### config.mk
export PLATFORM = ihp-sg13g2
export DESIGN_NAME = i2c_wr_master
export DESIGN_NICKNAME = d
export VERILOG_FILES = /design/src/rtl/i2c_wr_master.sv
export SDC_FILE = /design/constraint.sdc
export NUM_CORES = 1
export LEC_CHECK = 0
export BUFFER_PORTS_ARGS = -buffer_cell sg13g2_buf_2
export CORE_MARGIN = 20
export CORE_UTILIZATION = 50
export CTS_BUF_LIST = sg13g2_buf_8
export CTS_CLUSTER_SIZE = 4
export DETAILED_ROUTE_END_ITERATION = 16
export PLACE_DENSITY = 0.71
export SYNTH_ARGS = -nofsm -noshare
export SYNTH_HDL_FRONTEND = slang
export SYNTH_SLANG_ARGS = --single-unit
export TNS_END_PERCENT = 1
### constraint.sdc
create_clock -name clk -period 1.6 [get_ports clk]
set_input_delay 0.08 -clock clk [delete_from_list [all_inputs] [get_ports clk]]
set_output_delay 0.08 -clock clk [all_outputs]
set_load 0.02 [all_outputs]
### src/rtl/i2c_wr_master.sv
// Write-only two-wire master: sends {DEV_ADDR,0}, data[15:8], data[7:0] per request.
// Every non-idle state lasts one slot of four QDIV-cycle quarters.
//
//  state | meaning
//  IDLE  | bus released, waiting for i2c_exec
//  START | SDA falls while SCL high
//  BYTE  | one data bit per slot, MSB first
//  ACK   | SDA released, slave ACK sampled late in SCL high
//  STOP  | SDA rises while SCL high, then i2c_done
module i2c_wr_master #(
    parameter logic [6:0] DEV_ADDR = 7'h1A,
    parameter logic [7:0] QDIV     = 8'd50
) (
    input  logic        clk,
    input  logic        sys_rst,
    input  logic        i2c_exec,
    input  logic [15:0] i2c_data,
    input  logic        sda_in,
    output logic        scl,
    output logic        sda_oe,
    output logic        i2c_done,
    output logic        i2c_ack,
    output logic        busy
);

    typedef enum logic [2:0] {IDLE, START, BYTE, ACK, STOP} state_t;

    state_t      state, state_nx;
    logic [7:0]  qcnt, qcnt_nx;
    logic [1:0]  quarter, quarter_nx;
    logic [2:0]  bit_idx, bit_idx_nx;
    logic [1:0]  byte_idx, byte_idx_nx;
    logic [15:0] data_q, data_nx;
    logic        nack_smp, nack_smp_nx;
    logic        scl_nx, sda_oe_nx, done_nx, ack_nx, busy_nx;
    logic [7:0]  cur_byte;
    logic        q_end, slot_end;

    assign q_end    = (qcnt == QDIV - 8'd1);
    assign slot_end = q_end && (quarter == 2'd3);

    always_ff @(posedge clk or negedge sys_rst) begin
        if (!sys_rst) begin
            state    <= IDLE;
            qcnt     <= 8'd0;
            quarter  <= 2'd0;
            bit_idx  <= 3'd7;
            byte_idx <= 2'd0;
            data_q   <= 16'd0;
            nack_smp <= 1'b0;
            scl      <= 1'b1;
            sda_oe   <= 1'b0;
            i2c_done <= 1'b0;
            i2c_ack  <= 1'b0;
            busy     <= 1'b0;
        end else begin
            state    <= state_nx;
            qcnt     <= qcnt_nx;
            quarter  <= quarter_nx;
            bit_idx  <= bit_idx_nx;
            byte_idx <= byte_idx_nx;
            data_q   <= data_nx;
            nack_smp <= nack_smp_nx;
            scl      <= scl_nx;
            sda_oe   <= sda_oe_nx;
            i2c_done <= done_nx;
            i2c_ack  <= ack_nx;
            busy     <= busy_nx;
        end
    end

    always_comb begin
        state_nx    = state;
        qcnt_nx     = qcnt;
        quarter_nx  = quarter;
        bit_idx_nx  = bit_idx;
        byte_idx_nx = byte_idx;
        data_nx     = data_q;
        nack_smp_nx = nack_smp;
        done_nx     = 1'b0;
        ack_nx      = i2c_ack;
        busy_nx     = busy;

        if (state != IDLE) begin
            if (q_end) begin
                qcnt_nx    = 8'd0;
                quarter_nx = quarter + 2'd1;
            end else begin
                qcnt_nx = qcnt + 8'd1;
            end
        end

        case (state)
            IDLE: begin
                if (i2c_exec) begin
                    state_nx   = START;
                    data_nx    = i2c_data;
                    ack_nx     = 1'b0;
                    busy_nx    = 1'b1;
                    qcnt_nx    = 8'd0;
                    quarter_nx = 2'd0;
                end
            end
            START: begin
                if (slot_end) begin
                    state_nx    = BYTE;
                    byte_idx_nx = 2'd0;
                    bit_idx_nx  = 3'd7;
                end
            end
            BYTE: begin
                if (slot_end) begin
                    if (bit_idx == 3'd0) state_nx = ACK;
                    else                 bit_idx_nx = bit_idx - 3'd1;
                end
            end
            ACK: begin
                if (quarter == 2'd2 && q_end) nack_smp_nx = sda_in;
                if (slot_end) begin
                    if (nack_smp) begin
                        ack_nx   = 1'b1;
                        state_nx = STOP;
                    end else if (byte_idx == 2'd2) begin
                        state_nx = STOP;
                    end else begin
                        byte_idx_nx = byte_idx + 2'd1;
                        bit_idx_nx  = 3'd7;
                        state_nx    = BYTE;
                    end
                end
            end
            STOP: begin
                if (slot_end) begin
                    state_nx = IDLE;
                    done_nx  = 1'b1;
                    busy_nx  = 1'b0;
                end
            end
            default: state_nx = IDLE;
        endcase

        // Pad levels are derived from the next state so they stay registered and aligned.
        cur_byte = {DEV_ADDR, 1'b0};
        case (byte_idx_nx)
            2'd1:    cur_byte = data_nx[15:8];
            2'd2:    cur_byte = data_nx[7:0];
            default: cur_byte = {DEV_ADDR, 1'b0};
        endcase

        scl_nx    = 1'b1;
        sda_oe_nx = 1'b0;
        case (state_nx)
            START: sda_oe_nx = quarter_nx[1];
            BYTE: begin
                scl_nx    = quarter_nx[1];
                sda_oe_nx = ~cur_byte[bit_idx_nx];
            end
            ACK:   scl_nx = quarter_nx[1];
            STOP: begin
                scl_nx    = quarter_nx[1];
                sda_oe_nx = (quarter_nx != 2'd3);
            end
            default: ;
        endcase
    end

endmodule

==> impl_results.md, run 1 <==
- Outcome: finished clean
- TritonRoute pass-1 iters: 4
- PwrDens: 460 nW/um2
- Total gr overflow: 0
- R2r endpoint: sda_oe$_DFF_PN0_
- Leakage: 197 nW
- Yosys top cell by area: dfrbpq_1
- Largest net degree at the start of global routing: 9
- Worst relative slew slack: 0.894
- R2R Setup Slk: 0.09 ns
- Hold_ws: 0.104 ns
- H-tree levels: 3
- Total Wirelength: around 7.1 mm
- CP Data Required Time: 1.64 ns
- Gr usage total: 0.0640
- I/O Buffers: 24
- Hold endpoint: nack_smp$_DFFE_PN0P_
- Worst Setup Path Type: reg -> reg
- Max FO, Critical Path: 7
- Cts bufs inserted: 9
- Initial Util: 0.538
- Area contributors post-synth: dfrbpq_1, mux2_1, o21ai_1
- Routed vias/inst: 6.33
- Root buf cell: buf_8
- Syn nets: 257
- Ys flop type: dfrbpq_1
- Tightest Pin Transition: 0.266 ns
- Detail Route Antenna Nets: 0
- Die Ht: 129 um
- Yosys reg bits: 40
- Row count: 22
- Drt wl/cell: 24.6 um
- Critical path launch point type: register
- Clk pin slew, worst setup/hold paths: 0.03 ns
- Filler instances: 409
- Sink Count: 40
- CP arrival: ~1.6 ns
- Die W: roughly 130 um
- Layout cell share with drive strength beyond 1: 0.176
- Netlist cell types: 31
- Crit end category: register
- RSZ-0062 raised after global routing: false
- Sequential cell area fraction in the yosys report: 0.496
- Slew Limit Fails: 0
- Synth top area share: 0.496
- Peak supply drop: around 3.6 mV
- Max incr delay on CP: 0.21 ns
- Fin Setup TNS: 0 ns
- # setup viols final: 0
- Worst hold path depth: 2
- Ant. Diodes: 0
- Drt drc: 0
- Worst Reg-to-Reg Cells: 9
- Final period util: 0.941
- Vias: 1836
- Fin Clk Skew: roughly 0.0044 ns
- Max-cap violations: 0
- Placer Congestion: 0.487
- Hold Crit Class: in -> reg
- Max Fclk: 664 MHz
- Vias in the first global route: slightly below 2000
- CTS tree: done
- 1st-iter DRT viols: 51
- Critical path, cell by cell: nor2b_2 > and4_2 > buf_2 > nand3_1 > mux2_1 > nand2b_2 > nor4_1 > a221oi_1 > o21ai_1
- Synth Warn #: 1
- Max-fanout violation count: 0
- Mean Syn Cell Area: 16.7 um2
- HPWL after DPL: 5.57 mm
- Hold Fails Final Rpt: 0
- Antenna violations before repair: 0
- RR Startpoint: qcnt[4]$_DFF_PN0_
- Layout area overhead: 14.5%
- Fin crit period: about 1.5 ns
- Worst Hold Launch: sda_in
- Die area: 16600 um2
- Tapcells: 0
- Net count, final: ~310
- First-pass GRT wire length: around 11 mm
- Crit path max-delay cell type: dfrbpq_1
- Synthesized area: roughly 3900 um2
- Mapped Cells: 237
- Core area: 7340 um2
- IO Pins: 25
- CTS max path bufs: 2
- Clock latency on the worst-skew pair: 0.17 ns
- Final core occ: 0.616
## logic make-up (layout without fill, tap and decap cells)
kind of cell,Yosys count,count (layout),synth area share
AND/OR/NAND/NOR,98,98,0.222
AO/OA/AOI/OAI,52,52,0.131
flip-flops,40,40,0.496
buffers and inverters,24,77,0.0501
multiplexers,18,18,0.0827
XOR/XNOR,5,5,0.0184
## worst max-delay path, delay by kind of cell (launching register included)
kind	cells	cell delay (ns)
mux	1	0.17
compound gates	2	0.18
simple gates	5	0.69
buf+inv	1	0.13
flops	1	0.21
## worst max path at each step
| stage | start | cells past startpoint | endpoint |
|---|---|---|---|
| 2_1_floorplan | qcnt[0]$_DFF_PN0_ | 10 | sda_oe$_DFF_PN0_ |
| 3_3_place_gp | qcnt[4]$_DFF_PN0_ | 9 | sda_oe$_DFF_PN0_ |
| 3_5_place_dp | qcnt[4]$_DFF_PN0_ | 9 | sda_oe$_DFF_PN0_ |
| 4_1_cts | qcnt[4]$_DFF_PN0_ | 9 | sda_oe$_DFF_PN0_ |
| 5_1_grt | qcnt[4]$_DFF_PN0_ | 9 | sda_oe$_DFF_PN0_ |
| 6_report | qcnt[4]$_DFF_PN0_ | 9 | sda_oe$_DFF_PN0_ |
## per-layer routing
metal	vias to the layer above	wire length (um)	track usage
Metal5	-	0	0
Metal4	0	154	0
Metal3	25	3370	0.110
Metal2	840	3610	0.151
Metal1	971	-	-
## state kept, by name, summed over array words and instances, names as in the netlist
| name | count |
|---|---|
| nack_smp | 1 |
| state | 3 |
| busy | 1 |
| scl | 1 |
| sda_oe | 1 |
| data_q | 16 |
| i2c_ack | 1 |
| i2c_done | 1 |
| bit_idx | 3 |
| qcnt | 8 |
| quarter | 2 |
| byte_idx | 2 |
## power breakdown
group / switching, mW / internal (mW) / total, mW
clock network: 0.251 / 0.412 / 0.663
logic: 0.0333 / 0.0293 / 0.0626
registers: 0.00577 / 1.35 / 1.35
total: 0.290 / 1.79 / 2.08
## through the flow
| stage | setup WS [ns] | cell area (um2) | total power, mW | std cells |
|---|---|---|---|---|
| 2_1_floorplan | 0.184 | 3950 | 1.39 | 237 |
| 3_3_place_gp | 0.0888 | 4270 | 1.43 | 280 |
| 3_5_place_dp | 0.0232 | 4270 | 1.43 | 280 |
| 4_1_cts | 0.0202 | 4480 | 2.09 | 289 |
| 5_1_grt | 0.0100 | 4520 | 2.14 | 290 |
| 6_report | 0.0949 | 4520 | 2.08 | 290 |
## layout by cell type, fill, tap and decap left out, types with 5 or more instances in the layout
cell type / synthesis / routed
buf_8: 2 / 9
nand2b_1: 6 / 5
nor2_1: 21 / 21
nand3_1: 10 / 10
buf_2: 1 / 29
nor4_1: 5 / 5
mux2_1: 18 / 18
a221oi_1: 5 / 5
nand2_1: 22 / 22
a21oi_1: 18 / 17
nand4_1: 8 / 8
inv_1: 14 / 14
and2_1: 6 / 6
buf_1: 4 / 22
o21ai_1: 24 / 24
dfrbpq_1: 40 / 40
## Yosys cell counts, drive strengths merged (3+ instances only)
| cell type | instances |
|---|---|
| nand2 | 22 |
| nand2b | 6 |
| buf | 9 |
| a21o | 4 |
| xor2 | 4 |
| o21ai | 24 |
| a21oi | 18 |
| nand3b | 4 |
| nand4 | 8 |
| mux2 | 18 |
| nor3 | 4 |
| nand3 | 10 |
| nor2b | 5 |
| inv | 15 |
| and3 | 3 |
| dfrbpq | 40 |
| and2 | 6 |
| a221oi | 5 |
| nor4 | 5 |
| nor2 | 23 |
## area by class of cell
cell class,count,area [um2],share of cell area
flip-flops and latches,40,1960,0.433
multi-input cells,173,1810,0.401
repair buffers,53,452,0.0999
clock buffers,9,212,0.0469
inverters,15,87.1,0.0193
## repair_timing
item                                    CTS  global route
resized for setup                         0            10
hold buffers                              0             0
hold endpoints to repair                  0             0
setup buffers                             0             1
endpoints found under the setup margin    0             1
No activity file was read; power rests on OpenSTA's default activity.
==> run 2: changes to the inputs <==
clock period = 1.5 ns   (was 1.6 ns; I/O delays follow)
==> run 2 against run 1 <==
Against the previous run:
- critical path depth unchanged
- clock skew down 0.0011 ns
- largest cell class unchanged
- cell area up 3.0%
- via count up 2.4%
- power up 7.1%
- sequential share of layout area down 1.3 points
- core utilization up 1.9 points
- combinational power up 12%
- global-route usage about the same
==> impl_results.md, run 2 (synthesized netlist as in run 1, its figures left out) <==
- Drt drc: 0 (unchanged)
- CP bufs+invs: 1 (unchanged)
- Sink Count: 40 (unchanged)
- Net count, final: 322 (was 312)
- R2R Setup Slk: 0.01 ns (was 0.09 ns)
- RSZ-0062 raised after global routing: true (was false)
- Largest net degree at the start of global routing: 9 (unchanged)
- Slew Limit Fails: 0 (unchanged)
- Clk pin slew, worst setup/hold paths: 0.03 ns (about the same)
- Layout area overhead: 18.0% (was 14.5%)
- CP Data Required Time: 1.55 ns (was 1.64 ns)
- Tapcells: 0 (unchanged)
- Hold Crit Class: in -> reg (unchanged)
- Row count: 22 (unchanged)
- Outcome: finished clean (unchanged)
- Tightest Pin Transition: 0.241 ns (was 0.266 ns)
- Die Ht: 129 um (unchanged)
- Storage cell area: 1960 um2 (unchanged)
- Initial Util: 0.538 (unchanged)
- Most frequent cells in the layout: dfrbpq_1, buf_1, buf_2 (was dfrbpq_1, buf_2, o21ai_1)
- Root buf cell: buf_8 (unchanged)
- Biggest register: data_q (unchanged)
- Crit end category: register (unchanged)
- Layout cell share with drive strength beyond 1: 0.190 (was 0.176)
- Placer Congestion: 0.489 (was 0.487)
- # setup viols final: 0 (unchanged)
- Multi-input gate area: 1840 um2 (was 1810 um2)
- Largest regs: data_q: 16 flops, qcnt: 8 flops (unchanged)
- Critical path launch point type: register (unchanged)
- Fin Clk Skew: 0.00328 ns (was 0.00441 ns)
- Max reg flops: 16 (unchanged)
- CTS max path bufs: 2 (unchanged)
- CP arrival: 1.53 ns (was 1.55 ns)
- Peak supply drop: 5.17 mV (was 3.63 mV)
- Delay-heaviest family, CP: simple AND/OR/NAND/NOR gates (unchanged)
- CTS tree: done (unchanged)
- Total Wirelength: 7.27 mm (was 7.13 mm)
- Detail Route Antenna Nets: 0 (unchanged)
- Antenna violations before repair: 0 (unchanged)
- Gr usage total: 0.0643 (was 0.0640)
- Max FO, Critical Path: 6 (was 7)
- Ant. Diodes: 0 (unchanged)
- RR Startpoint: qcnt[5]$_DFF_PN0_ (was qcnt[4]$_DFF_PN0_)
- Max-cap violations: 0 (unchanged)
- Seq pwr share: 0.648 (was 0.651)
- PwrDens: 478 nW/um2 (was 460 nW/um2)
- HPWL after DPL: 5.65 mm (was 5.57 mm)
- Layout Cells excl Fill: 300 (was 290)
- Fin crit period: 1.49 ns (was 1.51 ns)
- Hold endpoint: data_q[11]$_DFF_PN0_ (was nack_smp$_DFFE_PN0P_)
- Internal: 1.91 mW (was 1.79 mW)
- I/O Buffers: 24 (unchanged)
- TritonRoute pass-1 iters: 4 (unchanged)
- Net Sw Power: 0.318 mW (was 0.290 mW)
- R2r endpoint: sda_oe$_DFF_PN0_ (unchanged)
- Max incr delay on CP: 0.24 ns (was 0.21 ns)
- Final period util: 0.990 (was 0.941)
- Clock latency on the worst-skew pair: 0.17 ns (about the same)
- DP Cell Count: 288 (was 280)
- Clock power share: 0.320 (was 0.319)
- Total gr overflow: 0 (unchanged)
- Hold Fails Final Rpt: 0 (unchanged)
- Cts bufs inserted: 9 (unchanged)
- Worst Reg-to-Reg Cells: 9 (unchanged)
- First-pass GRT wire length: 11.5 mm (about the same)
- Worst Setup Path Type: reg -> reg (unchanged)
- Design area: 4660 um2 (was 4520 um2)
- Worst Hold Launch: i2c_data[11] (was sda_in)
- Placed Area: 4360 um2 (was 4270 um2)
- Drt wl/cell: 24.2 um (was 24.6 um)
- Die W: 129 um (unchanged)
- 1st-iter DRT viols: 83 (was 51)
- Sw Ratio: 0.143 (was 0.139)
- Worst relative slew slack: 0.904 (was 0.894)
- Die area: 16600 um2 (unchanged)
- H-tree levels: 3 (unchanged)
- Max Fclk: 673 MHz (was 664 MHz)
- Routed vias/inst: 6.27 (was 6.33)
- Vias: 1880 (was 1836)
- Filler instances: 393 (was 409)
- Core area: 7340 um2 (unchanged)
- Leakage: 193 nW (was 197 nW)
- Max-fanout violation count: 0 (unchanged)
- IO Pins: 25 (unchanged)
- Crit path max-delay cell type: and4_2 (was dfrbpq_1)
- Commonest non-fill, non-tap cell in the layout: dfrbpq_1 (unchanged)
- Critical path, cell by cell: nor2b_2 > and4_2 > buf_8 > nand3_1 > and3_2 > a221oi_1 > a21o_1 > o21ai_1 > o21ai_1 (was nor2b_2 > and4_2 > buf_2 > nand3_1 > mux2_1 > nand2b_2 > nor4_1 > a221oi_1 > o21ai_1)
- Crit-path most repeated cell: o21ai_1
- Worst hold path depth: 3 (was 2)
- Vias in the first global route: 1937 (was 1948)
- Logic gate share of total power: 0.032 (was 0.030)
- Pwr Total: 2.23 mW (was 2.08 mW)
run 2: changes by cell type in the layout (fill, tap and decap cells not counted), moves of 2 or more:
cell / change
a21oi_1: -2
buf_1: +9
buf_8: +3
a21oi_2: +2
run 2: final cells by class:
| class | instances | area share |
|---|---|---|
| Clock buffer | 9 | 0.0455 |
| Inverter | 15 | 0.0179 |
| Multi-Input combinational cell | 173 | 0.395 |
| Sequential cell | 40 | 0.420 |
| Timing Repair Buffer | 63 | 0.121 |
run 2: power by group through the flow:
stage	clock (mW)	combinational (mW)	sequential, mW
after floorplan	0	0.0253	1.45
after global routing	0.771	0.0777	1.44
after CTS	0.725	0.0701	1.44
after global placement	0	0.0691	1.45
final	0.713	0.0703	1.44
after detailed placement	0	0.0694	1.45
run 2: worst max-delay path by stage:
stage                            start               end  slack [ns]  cells past startpoint
floorplan            qcnt[0]$_DFF_PN0_  sda_oe$_DFF_PN0_        0.08                     10
global placement     qcnt[0]$_DFF_PN0_  sda_oe$_DFF_PN0_        0.03                      9
detailed placement   qcnt[0]$_DFF_PN0_  sda_oe$_DFF_PN0_     -0.0008                      9
CTS                  qcnt[0]$_DFF_PN0_  sda_oe$_DFF_PN0_       0.002                      9
global route        state[0]$_DFF_PN0_  sda_oe$_DFF_PN0_       -0.09                     10
finish               qcnt[5]$_DFF_PN0_  sda_oe$_DFF_PN0_        0.01                      9
run 2: repair_timing:
| item | 4_1_cts | 5_1_grt |
|---|---|---|
| hold buffers | 0 | 0 |
| endpoints found under the hold margin | 0 | 0 |
| resized for setup | 1 | 13 |
| pin swaps | 0 | 8 |
| endpoints found under the setup margin | 1 | 1 |
| setup buffers | 0 | 3 |
run 2: per-stage QoR:
step                hold slack [ns]   TNS (ns)  utilization  setup slack (ns)
floorplan                     0.172          0            -            0.0837
global placement              0.261          0        0.594            0.0314
detailed placement            0.263  -0.000794        0.594         -0.000794
CTS                          0.0807          0        0.623           0.00162
global route                 0.0956    -0.0908        0.635           -0.0908
finish                       0.0923          0        0.635            0.0148
run 2: routing by layer:
| layer | track usage | routed length, um |
|---|---|---|
| Metal5 | 0 | 9 |
| Metal2 | 0.157 | 3730 |
| Metal3 | 0.106 | 3280 |
| Metal4 | 0 | 248 |
run 2: worst min-delay path, stage by stage:
cell	delay (ns)
buf_2	0.06
nand3_1	0.05
nand2_1	0.05
==> run 3: changes to the inputs <==
CTS_BUF_LIST = sg13g2_buf_4   (was sg13g2_buf_8)
==> run 3 against run 2 <==
Against the previous run:
- the run now ends with setup timing unresolved
- critical path depth unchanged
- routed wire length is 0.36% higher
- maximum frequency fell by 2.2%
- critical path type unchanged
- setup slack got worse by 0.033 ns
- sequential share of layout area is 0.99 points higher
- largest power group unchanged
- non-clock buffer count is the same
- die area unchanged
- clock skew increased by 0.0024 ns
- critical endpoint unchanged
==> impl_results.md, run 3 (synthesized netlist as in run 1, its figures left out) <==
- Clk pin slew, worst setup/hold paths: 0.04 ns (was 0.03 ns)
- Sink Count: 40 (unchanged)
- Tightest Pin Transition: 0.235 ns (was 0.241 ns)
- Layout area overhead: 15.3% (was 18.0%)
- Setup slack after layout: -0.0182 ns (was 0.0148 ns)
- Vias: 1869 (was 1880)
- Gr usage total: 0.0641 (was 0.0643)
- Max Fclk: 659 MHz (was 673 MHz)
- Clock latency on the worst-skew pair: 0.23 ns (was 0.17 ns)
- Hold Crit Class: in -> reg (unchanged)
- Layout Cells excl Fill: 300 (unchanged)
- Final core occ: 0.620 (was 0.635)
- Slew Limit Fails: 0 (unchanged)
- Initial Util: 0.538 (unchanged)
- CP Data Required Time: 1.61 ns (was 1.55 ns)
- Crit end category: register (unchanged)
- RSZ-0062 raised after global routing: true (unchanged)
- Placer Congestion: 0.489 (unchanged)
- Die area: 16600 um2 (unchanged)
- PwrDens: 432 nW/um2 (was 478 nW/um2)
- Detail Route Antenna Nets: 0 (unchanged)
- Max reg flops: 16 (unchanged)
- Drt drc: 0 (unchanged)
- First-pass GRT wire length: 11.5 mm (about the same)
- Ant. Diodes: 0 (unchanged)
- Max-cap violations: 0 (unchanged)
- Routed vias/inst: 6.23 (was 6.27)
- I/O Buffers: 24 (unchanged)
- Tapcells: 0 (unchanged)
- Total gr overflow: 0 (unchanged)
- # setup viols final: 1 (was 0)
- CTS hold repair buffers: 0 (unchanged)
- Failing checks: setup timing
- Sw Ratio: 0.143 (about the same)
- CP arrival: 1.63 ns (was 1.53 ns)
- Fin Clk Skew: 0.00569 ns (was 0.00328 ns)
- HPWL after DPL: 5.65 mm (unchanged)
- Largest net degree at the start of global routing: 9 (unchanged)
- Most frequent cells in the layout: dfrbpq_1, buf_1, buf_2 (unchanged)
- Storage cell area: 1960 um2 (unchanged)
- Worst Setup Path Type: reg -> reg (unchanged)
- CTS tree: done (unchanged)
- Cts bufs inserted: 9 (unchanged)
- Clock power share: 0.233 (was 0.320)
- Layout cell share with drive strength beyond 1: 0.170 (was 0.190)
- Antenna violations before repair: 0 (unchanged)
- Biggest register: data_q (unchanged)
- IO Pins: 25 (unchanged)
- Internal: 1.68 mW (was 1.91 mW)
- Critical path launch point type: register (unchanged)
- H-tree levels: 3 (unchanged)
- Worst relative slew slack: 0.906 (was 0.904)
- Outcome: finished, violations left (was finished clean)
- Root buf cell: buf_4 (was buf_8)
- Largest regs: data_q: 16 flops, qcnt: 8 flops (unchanged)
- Logic gate share of total power: 0.035 (was 0.032)
- Core area: 7340 um2 (unchanged)
- Fin crit period: 1.52 ns (was 1.49 ns)
- Hold Fails Final Rpt: 0 (unchanged)
- Net count, final: 322 (unchanged)
- Peak supply drop: 4.44 mV (was 5.17 mV)
- TritonRoute pass-1 iters: 4 (unchanged)
- Multi-input gate area: 1820 um2 (was 1840 um2)
- Net Sw Power: 0.282 mW (was 0.318 mW)
- Seq pwr share: 0.732 (was 0.648)
- CTS max path bufs: 2 (unchanged)
- Pwr Total: 1.97 mW (was 2.23 mW)
- DP Cell Count: 288 (unchanged)
- Filler instances: 404 (was 393)
- Leakage: 196 nW (was 193 nW)
- Final period util: 1.01 (was 0.990)
- 1st-iter DRT viols: 89 (was 83)
- Vias in the first global route: 1929 (was 1937)
- Die Ht: 129 um (unchanged)
- Total Wirelength: 7.30 mm (was 7.27 mm)
- Row count: 22 (unchanged)
- Drt wl/cell: 24.3 um (was 24.2 um)
- R2R Setup Slk: -0.02 ns (was 0.01 ns)
- Max FO, Critical Path: 5 (was 6)
- Commonest non-fill, non-tap cell in the layout: dfrbpq_1 (unchanged)
- Max-fanout violation count: 0 (unchanged)
- Die W: 129 um (unchanged)
## run 3: cell type report
cell class | instances | share of cell area
clock buffer | 9 | 0.0287
multi-input combinational | 173 | 0.399
timing repair buffer | 63 | 0.124
sequential | 40 | 0.430
inverter | 15 | 0.0183
## run 3: repair_timing
item	4_1_cts	5_1_grt
setup buffers	0	3
endpoints found under the setup margin	1	1
pin swaps	0	7
gates resized for setup	2	6
## run 3: final timing paths
path | startpoint | to | depth (start not counted)
max | qcnt[5]$_DFF_PN0_ | sda_oe$_DFF_PN0_ | 9
min | i2c_data[11] | data_q[11]$_DFF_PN0_ | 3
max reg2reg | qcnt[5]$_DFF_PN0_ | sda_oe$_DFF_PN0_ | 9
min reg2reg | busy$_DFFE_PN0P_ | busy$_DFFE_PN0P_ | 2
max in group asynchronous | sys_rst | qcnt[3]$_DFF_PN0_ | 3
min in group asynchronous | sys_rst | qcnt[6]$_DFF_PN0_ | 1
## run 3: worst max-delay path, stage by stage (launching register included)
cell      delay [ns]
dfrbpq_1        0.19
nor2b_2         0.12
and4_2          0.24
a21oi_1         0.08
a21o_2          0.16
inv_2           0.07
mux2_1          0.17
a221oi_1        0.19
a221oi_1        0.13
o21ai_1         0.05
## run 3: power groups by stage
| stage | registers [mW] | logic (mW) | clock network (mW) |
|---|---|---|---|
| after floorplan | 1.45 | 0.0253 | 0 |
| after global placement | 1.45 | 0.0691 | 0 |
| after detailed placement | 1.45 | 0.0694 | 0 |
| after CTS | 1.44 | 0.0701 | 0.470 |
| after global routing | 1.44 | 0.0768 | 0.513 |
| final | 1.44 | 0.0695 | 0.458 |
## run 3: metrics by stage
| step | TNS, ns | area, um2 | setup WS (ns) | hold WS (ns) |
|---|---|---|---|---|
| after floorplan | 0 | 3950 | 0.0837 | 0.172 |
| after global placement | 0 | 4360 | 0.0314 | 0.261 |
| after detailed placement | -0.000794 | 4360 | -0.000794 | 0.263 |
| after CTS | 0 | 4500 | 0.0147 | 0.0139 |
| after global routing | -0.0950 | 4550 | -0.0950 | 0.0201 |
| final | -0.0182 | 4550 | -0.0182 | 0.0299 |
## run 3: routing by layer
layer / share of wire / up-vias / global-route usage / wire length, um
Metal1: - / 990 / - / -
Metal2: 0.52 / 833 / 0.159 / 3760
Metal3: 0.45 / 46 / 0.104 / 3300
Metal4: 0.032 / 0 / 0 / 237
Metal5: 0 / - / 0 / 0
